`config.mk`:
```
export PLATFORM = asap7
export DESIGN_NAME = l1icache_param
export DESIGN_NICKNAME = d
export VERILOG_FILES = /design/src/rtl/l1icache_param.sv
export SDC_FILE = /design/constraint.sdc
export NUM_CORES = 1
export LEC_CHECK = 0
export BUFFER_PORTS_ARGS = -buffer_cell BUFx2_ASAP7_75t_R
export CORE_UTILIZATION = 60
export CORNER = BC
export CTS_CLUSTER_SIZE = 24
export DETAILED_ROUTE_END_ITERATION = 8
export PLACE_DENSITY = 0.85
export SYNTH_ARGS = -nofsm -noshare
export SYNTH_HDL_FRONTEND = slang
export SYNTH_SLANG_ARGS = --single-unit
```
`constraint.sdc`:
```
# times in ps, capacitances in fF
create_clock -name clk -period 500 [get_ports clk]
set_input_delay 50 -clock clk [delete_from_list [all_inputs] [get_ports clk]]
set_output_delay 50 -clock clk [all_outputs]
set_load 1 [all_outputs]
```
`src/rtl/l1icache_param.sv`:
```
// l1icache_param: parametrised direct-mapped L1 instruction cache.
// This block sits between the fetch stage and a Wishbone burst bus.
// Tags and data live in external single-port SRAM macros with active-low
// enables. Line validity is kept in flops, so a flush or reset empties the
// cache in a single cycle.
module l1icache_param #(
    parameter int ADDR_W     = 32,
    parameter int SETS       = 256,
    parameter int LINE_WORDS = 2,
    localparam int IDX_W     = $clog2(SETS),
    localparam int WOFF_W    = $clog2(LINE_WORDS),
    localparam int OFF_W     = WOFF_W + 2,
    localparam int TAG_W     = ADDR_W - IDX_W - OFF_W
) (
    input  logic                    clk,
    input  logic                    rstn,
    // fetch request
    input  logic                    req_valid_i,
    output logic                    req_ready_o,
    input  logic [ADDR_W-1:0]       req_addr_i,
    // fetch response
    output logic                    resp_valid_o,
    input  logic                    resp_ready_i,
    output logic [31:0]             resp_data_o,
    output logic [ADDR_W-1:0]       resp_addr_o,
    // fence.i
    input  logic                    flush_i,
    // tag SRAM
    output logic                    tag_cen_o,
    output logic                    tag_wen_o,
    output logic [IDX_W-1:0]        tag_idx_o,
    output logic [TAG_W-1:0]        tag_din_o,
    input  logic [TAG_W-1:0]        tag_dout_i,
    // data SRAM
    output logic                    data_cen_o,
    output logic                    data_wen_o,
    output logic [IDX_W+WOFF_W-1:0] data_idx_o,
    output logic [31:0]             data_din_o,
    input  logic [31:0]             data_dout_i,
    // Wishbone master
    output logic                    wb_cyc_o,
    output logic                    wb_stb_o,
    output logic                    wb_we_o,
    output logic [ADDR_W-1:0]       wb_adr_o,
    output logic [9:0]              wb_bl_o,
    input  logic                    wb_ack_i,
    input  logic [31:0]             wb_dat_i,
    // performance counters
    output logic [31:0]             perf_hit_o,
    output logic [31:0]             perf_miss_o
);

    typedef enum logic [1:0] {
        S_IDLE   = 2'd0,
        S_LOOKUP = 2'd1,
        S_REFILL = 2'd2,
        S_RESP   = 2'd3
    } state_t;

    localparam logic [WOFF_W-1:0] LAST_BEAT = WOFF_W'(LINE_WORDS - 1);

    state_t              state_q, state_d;
    logic [SETS-1:0]     valid_q, valid_d;
    logic                flush_pend_q, flush_pend_d;
    logic [WOFF_W-1:0]   beat_q, beat_d;
    logic [ADDR_W-1:0]   addr_q, addr_d;
    logic [31:0]         resp_data_q, resp_data_d;
    logic [31:0]         perf_hit_q, perf_hit_d;
    logic [31:0]         perf_miss_q, perf_miss_d;

    // Address fields of the incoming request and of the saved request.
    logic [IDX_W-1:0]    req_idx_s;
    logic [WOFF_W-1:0]   req_word_s;
    logic [TAG_W-1:0]    sv_tag_s;
    logic [IDX_W-1:0]    sv_idx_s;
    logic [WOFF_W-1:0]   sv_word_s;
    logic                hit_s;

    assign req_idx_s  = req_addr_i[OFF_W+IDX_W-1:OFF_W];
    assign req_word_s = req_addr_i[OFF_W-1:2];
    assign sv_tag_s   = addr_q[ADDR_W-1:OFF_W+IDX_W];
    assign sv_idx_s   = addr_q[OFF_W+IDX_W-1:OFF_W];
    assign sv_word_s  = addr_q[OFF_W-1:2];
    assign hit_s      = valid_q[sv_idx_s] & (tag_dout_i == sv_tag_s);

    // Outputs that are either held in flops or are fixed.
    assign resp_data_o = resp_data_q;
    assign resp_addr_o = addr_q;
    assign perf_hit_o  = perf_hit_q;
    assign perf_miss_o = perf_miss_q;
    assign wb_stb_o    = wb_cyc_o;
    assign wb_we_o     = 1'b0;
    assign wb_adr_o    = {sv_tag_s, sv_idx_s, beat_q, 2'b00};
    assign wb_bl_o     = wb_cyc_o ? 10'(LINE_WORDS - 1) : 10'd0;
    assign tag_din_o   = sv_tag_s;
    assign data_din_o  = wb_dat_i;

    // Next-state, SRAM strobes and handshake decode for the cache controller.
    always_comb begin
        state_d      = state_q;
        valid_d      = valid_q;
        flush_pend_d = flush_pend_q;
        beat_d       = beat_q;
        addr_d       = addr_q;
        resp_data_d  = resp_data_q;
        perf_hit_d   = perf_hit_q;
        perf_miss_d  = perf_miss_q;
        req_ready_o  = 1'b0;
        resp_valid_o = 1'b0;
        wb_cyc_o     = 1'b0;
        tag_cen_o    = 1'b1;
        tag_wen_o    = 1'b1;
        tag_idx_o    = sv_idx_s;
        data_cen_o   = 1'b1;
        data_wen_o   = 1'b1;
        data_idx_o   = {sv_idx_s, beat_q};

        // A flush that arrives while busy is remembered and applied in IDLE,
        // so it also wipes the line being filled right now.
        if ((state_q != S_IDLE) && flush_i) begin
            flush_pend_d = 1'b1;
        end else begin
            flush_pend_d = flush_pend_d;
        end

        case (state_q)
            S_IDLE: begin
                req_ready_o = ~flush_i & ~flush_pend_q;
                if (flush_i | flush_pend_q) begin
                    valid_d      = '0;
                    flush_pend_d = 1'b0;
                end else if (req_valid_i) begin
                    addr_d     = req_addr_i;
                    tag_cen_o  = 1'b0;
                    tag_idx_o  = req_idx_s;
                    data_cen_o = 1'b0;
                    data_idx_o = {req_idx_s, req_word_s};
                    state_d    = S_LOOKUP;
                end else begin
                    state_d = S_IDLE;
                end
            end
            S_LOOKUP: begin
                if (hit_s) begin
                    resp_data_d = data_dout_i;
                    perf_hit_d  = perf_hit_q + 32'd1;
                    state_d     = S_RESP;
                end else begin
                    perf_miss_d = perf_miss_q + 32'd1;
                    beat_d      = '0;
                    state_d     = S_REFILL;
                end
            end
            S_REFILL: begin
                wb_cyc_o = 1'b1;
                if (wb_ack_i) begin
                    data_cen_o = 1'b0;
                    data_wen_o = 1'b0;
                    beat_d     = beat_q + WOFF_W'(1);
                    if (beat_q == sv_word_s) begin
                        resp_data_d = wb_dat_i;
                    end else begin
                        resp_data_d = resp_data_q;
                    end
                    if (beat_q == LAST_BEAT) begin
                        tag_cen_o         = 1'b0;
                        tag_wen_o         = 1'b0;
                        valid_d[sv_idx_s] = 1'b1;
                        state_d           = S_RESP;
                    end else begin
                        state_d = S_REFILL;
                    end
                end else begin
                    state_d = S_REFILL;
                end
            end
            S_RESP: begin
                resp_valid_o = 1'b1;
                if (resp_ready_i) begin
                    state_d = S_IDLE;
                end else begin
                    state_d = S_RESP;
                end
            end
            default: begin
                state_d = S_IDLE;
            end
        endcase
    end

    // State and datapath registers with synchronous active-low reset.
    always_ff @(posedge clk) begin
        if (!rstn) begin
            state_q      <= S_IDLE;
            valid_q      <= '0;
            flush_pend_q <= 1'b0;
            beat_q       <= '0;
            addr_q       <= '0;
            resp_data_q  <= 32'd0;
            perf_hit_q   <= 32'd0;
            perf_miss_q  <= 32'd0;
        end else begin
            state_q      <= state_d;
            valid_q      <= valid_d;
            flush_pend_q <= flush_pend_d;
            beat_q       <= beat_d;
            addr_q       <= addr_d;
            resp_data_q  <= resp_data_d;
            perf_hit_q   <= perf_hit_d;
            perf_miss_q  <= perf_miss_d;
        end
    end

endmodule
```
==> flow_summary_export.csv, run 1 <==
group,metric,value,unit
clocking,clkSlewWorstSetupHoldPaths,19,ps
timing,drv_slew,0,
timing,setup_tns,0,ps
timing,tightest_slew,185,ps
clocking,cts_sinks,388,
finish,diodes,0,
floorplan,die_height,24.1,um
worst_hold_path,worst_hold_path_type,"in -> reg",
grt,track_usage,0.138,
worst_hold_path,holdPathEnd,"beat_q",
finish,drive_above_1_share,0.406,
critical_path,cp.buffers_inverters,2,
synth,yosysUniqueCellTypes,44,
outcome,status,"finished clean",
timing,whs,1.79,ps
critical_path,cp_max_fo,89,
finish,utilization,0.656,
critical_path,r2r-start,"resp_addr_o[4]",
clocking,post_cts.repair.setup_buffers,0,
timing,rsz0062_at_grt,"false",
route,antenna_left,0,
timing,period_share,0.894,
power_and_ir_drop,max-vdd-ir-drop,0.00653,V
critical_path,criticalPathCategory,"reg -> reg",
place,gp_congestion,0.583,
place,pre_cts_ws,75.5,ps
grt,first_global_vias,19432,
power_and_ir_drop,leakage,207,nW
clocking,cts_buffers,20,
clocking,cts_tree,"done",
floorplan,core,482,um2
clocking,clkLatencyLatePin,74,ps
route,wl_m2,2450,um
finish,final_cell_mix,"BUFx2, DFFHQNx1, INVx1",
synth,ys_seq_area_frac,0.387,
critical_path,critPathCaptureType,"flip-flop",
place,port_buffers,359,
clocking,clockBufferDepth,3,
synth,synthCells,2389,
floorplan,row_count,81,
route,wl_m3,3300,um
critical_path,timing.rr.end,"resp_data_o[17]",
finish,syn_to_final_growth,7.95,%
power_and_ir_drop,p_per_area,7910,nW/um2
clocking,root_buffer,"BUFx8",
critical_path,cp.required,559,ps
finish,nets,2670,
worst_hold_path,min-delay-start,"wb_ack_i",
route,viasPerCell,8.17,
floorplan,ios,372,
timing,period_needed,447,ps
route,vias,22206,
critical_path,cp_slowest_stage_delay,76,ps
critical_path,critPathArrivalTime,507,ps
timing,slew_headroom,0.423,
grt,grt_max_degree,96,
flow_run,drv_cap,0,
clocking,cts_max_level,1,
worst_hold_path,whs_path_depth,3,
grt,grt_pass1_wl,10500,um
route,drc,0,
route,wl_per_cell,2.58,um
place,post-dp-hpwl,4770,um
synth,ys_ff_latch,388,
timing,hold_violations,0,
critical_path,crit_chain,"BUFx24 -> OA211x2 -> OA33x2 -> AND3x1 -> OR4x1 -> OA31x2 -> OR3x2 -> NAND2x1 -> BUFx3 -> OA211x2",
timing,fin_worst_skew,10.2,ps
critical_path,worstRegToRegCells,10,
floorplan,die_x,24.1,um
critical_path,crit_family,"simple AND/OR/NAND/NOR gates",
critical_path,r2r_setup_slack,53,ps
route,m4_length,988,um
timing,fmax,2240,MHz
route,drt_iter0_drc,667,
route,drt-total-wl,7010,um
synth,synthArstFlopShare,0,
route,firstDrtPassIters,4,
critical_path,critPathLaunchType,"flip-flop",
floorplan,die_area,580,um2
finish,final_common_cell,"BUFx2",
synth,syn_area,293,um2
critical_path,slowest_stage,"DFFHQNx3",
critical_path,crit_path_frequent_cell,"OA211x2",
synth,syn_avg_cell_area,0.122,um2
floorplan,start_util,0.607,
timing,fin_ws,52.8,ps
synth,synth-main-ff-cell,"DFFHQNx1",
synth,yosysWarnings,1,
grt,gr-total-overflow,0,
timing,setup_viol,0,
## power breakdown
part | total (mW) | switching, mW | internal (mW)
registers | 1.22 | 0.0182 | 1.20
clock network | 0.818 | 0.405 | 0.413
logic | 0.464 | 0.252 | 0.211
## metal layers
layer,vias up,part of all wire,track usage
M7,-,0,0
M6,0,0,0
M5,2,0.038,0.0307
M4,264,0.14,0.0356
M3,1842,0.47,0.278
M2,11844,0.35,0.331
M1,8254,-,-
## sequential cells by signal (all words and copies together), names as in the netlist
register      count
valid_q         256
perf_hit_o       32
perf_miss_o      32
resp_addr_o      32
resp_data_o      32
state_q           2
beat_q            1
flush_pend_q      1
## worst register-to-register path, stage by stage (launching register included)
cell      delay (ps)
DFFHQNx3          76
BUFx24            41
OA211x2           64
OA33x2            32
AND3x1            15
OR4x1             36
OA31x2            28
OR3x2             53
NAND2x1           22
BUFx3             31
OA211x2           39
## worst max path at each step
stage,slack [ps],from,cells past startpoint,to
3_3_place_gp,81,resp_addr_o[4],10,perf_miss_o[18]
2_1_floorplan,161,perf_miss_o[3],10,perf_miss_o[31]
5_1_grt,44,resp_addr_o[4],10,resp_data_o[17]
4_1_cts,76,resp_addr_o[4],10,resp_data_o[17]
6_report,53,resp_addr_o[4],10,resp_data_o[17]
3_5_place_dp,75,resp_addr_o[4],10,perf_miss_o[18]
## Yosys cell counts (10+ instances only)
cell / count / area (um2)
OAI21x1: 41 / 4.78
NOR2x1: 252 / 22.0
OR3x1: 82 / 7.17
OR4x1: 36 / 3.67
OA211x2: 193 / 22.5
OA21x2: 253 / 25.8
BUFx2: 265 / 19.3
AND3x1: 78 / 6.82
AND4x1: 10 / 1.02
XOR2x2: 15 / 2.41
NOR3x1: 10 / 1.60
OA33x2: 28 / 4.08
AO21x1: 122 / 10.7
BUFx3: 18 / 1.57
DFFHQNx1: 388 / 113
OR2x2: 26 / 2.27
INVx1: 269 / 11.8
AND2x2: 32 / 2.80
NAND2x1: 160 / 14.0
AOI21x1: 36 / 4.20
## per-stage QoR
step	instance area (um2)	instances	total power, mW
global route	316	2719	2.54
CTS	316	2719	2.49
detailed placement	306	2662	1.71
floorplan	293	2400	1.63
global placement	306	2662	1.71
finish	316	2719	2.50
## area by class of cell
type | count | area (um2)
fill | 2367 | 166
multi-input combinational | 1444 | 146
sequential | 388 | 113
timing repair buffer | 410 | 31.3
inverter | 271 | 11.9
clock buffer | 31 | 7.44
tap | 162 | 4.72
tie | 12 | 0.525
clock inverter | 1 | 0.379
## repair_timing
action	4_1_cts	5_1_grt
resized for setup	0	0
hold buffers	25	0
endpoints found under the hold margin	25	0
## kinds of logic after synthesis
kind of cell              Yosys count  share of synthesized area
xor gates and xnor gates           24                     0.0132
other                               1                   0.000149
and+or+nand+nor                   721                      0.225
buffers and inverters             556                      0.113
AOI/OAI and AO/OA                 699                      0.262
DFF                               388                      0.387
Power figures use the tool's default switching activity.
==> run 2, diff against run 1 <==
Settings changed: RECOVER_POWER set to 25.
==> flow_summary_export.csv, run 2 (synthesized netlist as in run 1, its figures left out) <==
group,metric,value,unit
outcome,status,"finished clean",
flow_run,drv_cap,0,
critical_path,criticalPathCategory,"reg -> reg",
finish,largest_register_ffs,256,
route,vias,22206,
place,post-dp-hpwl,4770,um
power_and_ir_drop,max-vdd-ir-drop,0.00653,V
critical_path,critPathCaptureType,"flip-flop",
clocking,cts_resized,0,
finish,final_common_cell,"BUFx2",
floorplan,die_height,24.1,um
critical_path,crit_chain,"BUFx24 -> OA211x2 -> OA33x2 -> AND3x1 -> OR4x1 -> OA31x2 -> OR3x2 -> NAND2x1 -> BUFx3 -> OA211x2",
timing,rsz0062_at_grt,"false",
critical_path,crit_path_frequent_cell,"OA211x2",
finish,nets,2670,
timing,tightest_slew,185,ps
grt,grt_max_degree,96,
critical_path,cp_max_fo,89,
timing,setup_viol,0,
clocking,clkSlewWorstSetupHoldPaths,19,ps
finish,final_cell_mix,"BUFx2, DFFHQNx1, INVx1",
place,place_inst,2662,
critical_path,critPathArrivalTime,507,ps
critical_path,cp_slowest_stage_delay,76,ps
floorplan,die_x,24.1,um
finish,stdcell_count,2719,
route,drt_iter0_drc,667,
timing,period_needed,447,ps
clocking,clkLatencyLatePin,74,ps
clocking,clockBufferDepth,3,
place,pre_cts_ws,75.5,ps
grt,grt_pass1_wl,10500,um
critical_path,cp.required,559,ps
finish,drive_above_1_share,0.406,
route,drt-total-wl,7010,um
floorplan,core,482,um2
timing,fmax,2240,MHz
floorplan,die_area,580,um2
route,drc,0,
route,viasPerCell,8.17,
power_and_ir_drop,p_per_area,7910,nW/um2
finish,syn_to_final_growth,7.94,%
timing,drv_slew,0,
place,port_buffers,359,
floorplan,ios,372,
power_and_ir_drop,power,2.50,mW
finish,diodes,0,
timing,period_share,0.894,
grt,gr-total-overflow,0,
timing,fin_worst_skew,10.2,ps
route,firstDrtPassIters,4,
route,antenna_left,0,
timing,hold_violations,0,
worst_hold_path,worst_hold_path_type,"in -> reg",
grt,first_global_vias,19432,
clocking,cts_tree,"done",
route,wl_per_cell,2.58,um
grt,track_usage,0.138,
timing,slew_headroom,0.423,
floorplan,start_util,0.607,
clocking,cts_max_level,1,
clocking,root_buffer,"BUFx8",
finish,largest_register,"valid_q",
critical_path,critPathLaunchType,"flip-flop",
timing,fin_ws,52.8,ps
critical_path,r2r_setup_slack,53,ps
clocking,cts_sinks,388,
place,gp_congestion,0.583,
power_and_ir_drop,leakage,207,nW
timing,setup_tns,0,ps
floorplan,row_count,81,
clocking,cts_buffers,20,
critical_path,slowest_stage,"DFFHQNx3",
==> run 2: cell count changes in the layout (fill, tap and decap cells not counted) <==
cell	previous run	this run
BUFx3	18	17
BUFx2	390	391
==> run 2: path summary, 6_finish.rpt <==
kind / to / cells after the start / from
min reg2reg: valid_q[141] / 1 / valid_q[141]
max: resp_data_o[17] / 10 / resp_addr_o[4]
max reg2reg: resp_data_o[17] / 10 / resp_addr_o[4]
min: beat_q / 3 / wb_ack_i
==> run 2: critical path: cells and delay by family, from the launching register on <==
| kind | cells | cell delay (ps) |
|---|---|---|
| and+or+nand+nor | 4 | 124 |
| AOI/OAI and AO/OA | 4 | 123 |
| DFF | 1 | 76 |
| buffers and inverters | 2 | 69 |
==> run 2: cell type report <==
type	instances	area, um2
Clock inverter	1	0.379
Tap cell	162	4.72
Sequential cell	388	113
Tie cell	12	0.525
Timing Repair Buffer	410	31.3
Clock buffer	31	7.44
Multi-Input combinational cell	1444	146
Inverter	271	11.9
Fill cell	2368	166
==> run 2: per-stage QoR <==
step	utilization	instance area [um2]	hold WS, ps
CTS	0.656	316	1.05
global placement	0.636	306	36.2
detailed placement	0.636	306	36.7
finish	0.656	316	1.79
floorplan	-	293	35.3
global route	0.656	316	0.898
==> run 2: timing repair <==
| item | in CTS | in global routing |
|---|---|---|
| endpoints found under the hold margin | 25 | 0 |
| setup buffers | 0 | 0 |
| hold buffers | 25 | 0 |
==> run 2: per-layer routing <==
layer	vias to the layer above	GRT usage	share of wire	wire, um
M1	8254	-	-	-
M2	11844	0.331	0.35	2450
M3	1842	0.278	0.47	3300
M4	264	0.0356	0.14	988
M5	2	0.0307	0.038	265
M6	0	0	0	0
M7	-	0	0	0
==> run 2: power breakdown <==
group          internal (mW)  total (mW)  leakage (nW)  switching (mW)
sequential              1.20        1.22          64.0          0.0182
combinational          0.211       0.464           136           0.252
clock                  0.413       0.818          7.41           0.405
total                   1.82        2.50           207           0.675
==> run 3, diff against run 2 <==
Settings changed: GPL_TIMING_DRIVEN set to 0.
==> flow_summary_export.csv, run 3 (synthesized netlist as in run 1, its figures left out) <==
group,metric,value,unit
grt,grt_max_degree,25,
place,port_buffers,359,
critical_path,timing.rr.end,"resp_data_o[12]",
critical_path,critPathLaunchType,"flip-flop",
power_and_ir_drop,seq_power_share,0.467,
critical_path,worstRegToRegCells,13,
finish,fillCellCount,2470,
finish,nets,2929,
floorplan,core,482,um2
power_and_ir_drop,leakage,223,nW
grt,track_usage,0.161,
worst_hold_path,holdPathEnd,"state_q[0]",
timing,tightest_slew,64.8,ps
power_and_ir_drop,p_per_area,7760,nW/um2
route,drt_iter0_drc,572,
route,viasPerCell,8.05,
timing,period_share,0.769,
critical_path,critPathArrivalTime,445,ps
timing,setup_tns,0,ps
route,drt-total-wl,8070,um
power_and_ir_drop,power,2.59,mW
floorplan,die_x,24.1,um
flow_run,drv_cap,0,
power_and_ir_drop,combPwrFrac,0.204,
timing,setup_viol,0,
timing,period_needed,384,ps
power_and_ir_drop,clkPwrFrac,0.329,
critical_path,critPathCaptureType,"flip-flop",
grt,grt_pass1_wl,11900,um
finish,largest_register,"valid_q",
critical_path,criticalPathCategory,"reg -> reg",
finish,final_cell_mix,"BUFx2, DFFHQNx1, INVx1",
clocking,clkSlewWorstSetupHoldPaths,14,ps
timing,hold_violations,0,
critical_path,r2r_setup_slack,116,ps
power_and_ir_drop,max-vdd-ir-drop,0.00692,V
critical_path,cp.required,560,ps
finish,drive_above_1_share,0.460,
clocking,clockBufferDepth,3,
clocking,cts_tree,"done",
floorplan,start_util,0.607,
floorplan,ios,372,
worst_hold_path,min-delay-start,"resp_ready_i",
clocking,root_buffer,"BUFx8",
grt,gr-total-overflow,0,
clocking,clkLatencyLatePin,72,ps
clocking,cts_resized,0,
power_and_ir_drop,switching_share,0.273,
route,wl_per_cell,2.71,um
place,post-dp-hpwl,6020,um
clocking,cts_sinks,388,
clocking,post_cts.repair.setup_buffers,0,
finish,diodes,0,
finish,syn_to_final_growth,14.2,%
power_and_ir_drop,switching_power,0.707,mW
critical_path,r2r-start,"resp_addr_o[3]",
route,firstDrtPassIters,5,
timing,slew_headroom,0.797,
timing,fin_worst_skew,7.95,ps
outcome,status,"finished clean",
floorplan,die_height,24.1,um
place,gp_congestion,0.636,
critical_path,cp_max_fo,10,
route,vias,23993,
route,antenna_left,0,
finish,largest_register_ffs,256,
timing,rsz0062_at_grt,"false",
finish,final_common_cell,"BUFx2",
timing,fmax,2600,MHz
timing,drv_slew,0,
clocking,cts_max_level,1,
worst_hold_path,whs_path_depth,4,
floorplan,die_area,580,um2
clocking,cts_buffers,21,
power_and_ir_drop,intPower,1.89,mW
route,drc,0,
worst_hold_path,worst_hold_path_type,"in -> reg",
grt,first_global_vias,21265,
floorplan,row_count,81,
-- run 3: worst max path at each step --
stage              startpoint  cells past startpoint  slack, ps         endpoint
6_report       resp_addr_o[3]                     13        116  resp_data_o[12]
3_3_place_gp   resp_addr_o[3]                     13        122  resp_data_o[20]
2_1_floorplan  perf_miss_o[3]                     10        161  perf_miss_o[31]
5_1_grt        resp_addr_o[3]                     13        108  resp_data_o[12]
3_5_place_dp   resp_addr_o[3]                     13        122  resp_data_o[12]
4_1_cts        resp_addr_o[3]                     13        123   resp_data_o[2]
-- run 3: critical path, cell delays in order, from the launching register on --
cell and delay, ps:
DFFHQNx1 49, INVx1 14, BUFx2 28, BUFx2 29, OA211x2 34, OA33x2 26
AO21x1 20, AND3x1 18, AO32x1 34, OR3x1 24, BUFx3 18, NAND2x1 20
BUFx2 27, OA211x2 23
-- run 3: repair_timing --
item                                    in CTS  in global routing
hold buffers                                24                  0
endpoints found under the setup margin       0                  0
endpoints found under the hold margin       24                  0
-- run 3: metrics by stage --
stage	setup WS, ps	instance area, um2	hold WS [ps]	util	std cells
2_1_floorplan	161	293	35.3	-	2400
3_3_place_gp	122	324	36.1	0.672	2921
3_5_place_dp	122	324	36.4	0.672	2921
4_1_cts	123	334	0.356	0.693	2980
5_1_grt	108	334	1.55	0.693	2980
6_report	116	334	3.54	0.693	2980
-- run 3: area by class of cell --
class	count	area, um2	area share
Multi-Input combinational cell	1444	146	0.438
Sequential cell	388	113	0.339
Timing Repair Buffer	383	27.9	0.0836
Buffer	285	21.2	0.0634
Inverter	271	11.9	0.0356
Clock buffer	33	7.99	0.0239
Tap cell	162	4.72	0.0141
Tie cell	12	0.525	0.00157
Clock inverter	2	0.394	0.00118
-- run 3: layer usage --
metal  track usage  wire length (um)
M7               0                 0
M6        0.000951                12
M5          0.0357               347
M4          0.0452              1290
M3           0.327              3820
M2           0.375              2600
-- run 3: power groups by stage --
stage | clock network (mW) | registers, mW | logic [mW]
6_report | 0.853 | 1.21 | 0.529
3_3_place_gp | 0 | 1.25 | 0.512
2_1_floorplan | 0 | 1.25 | 0.375
4_1_cts | 0.851 | 1.21 | 0.521
5_1_grt | 0.882 | 1.21 | 0.543
3_5_place_dp | 0 | 1.25 | 0.515
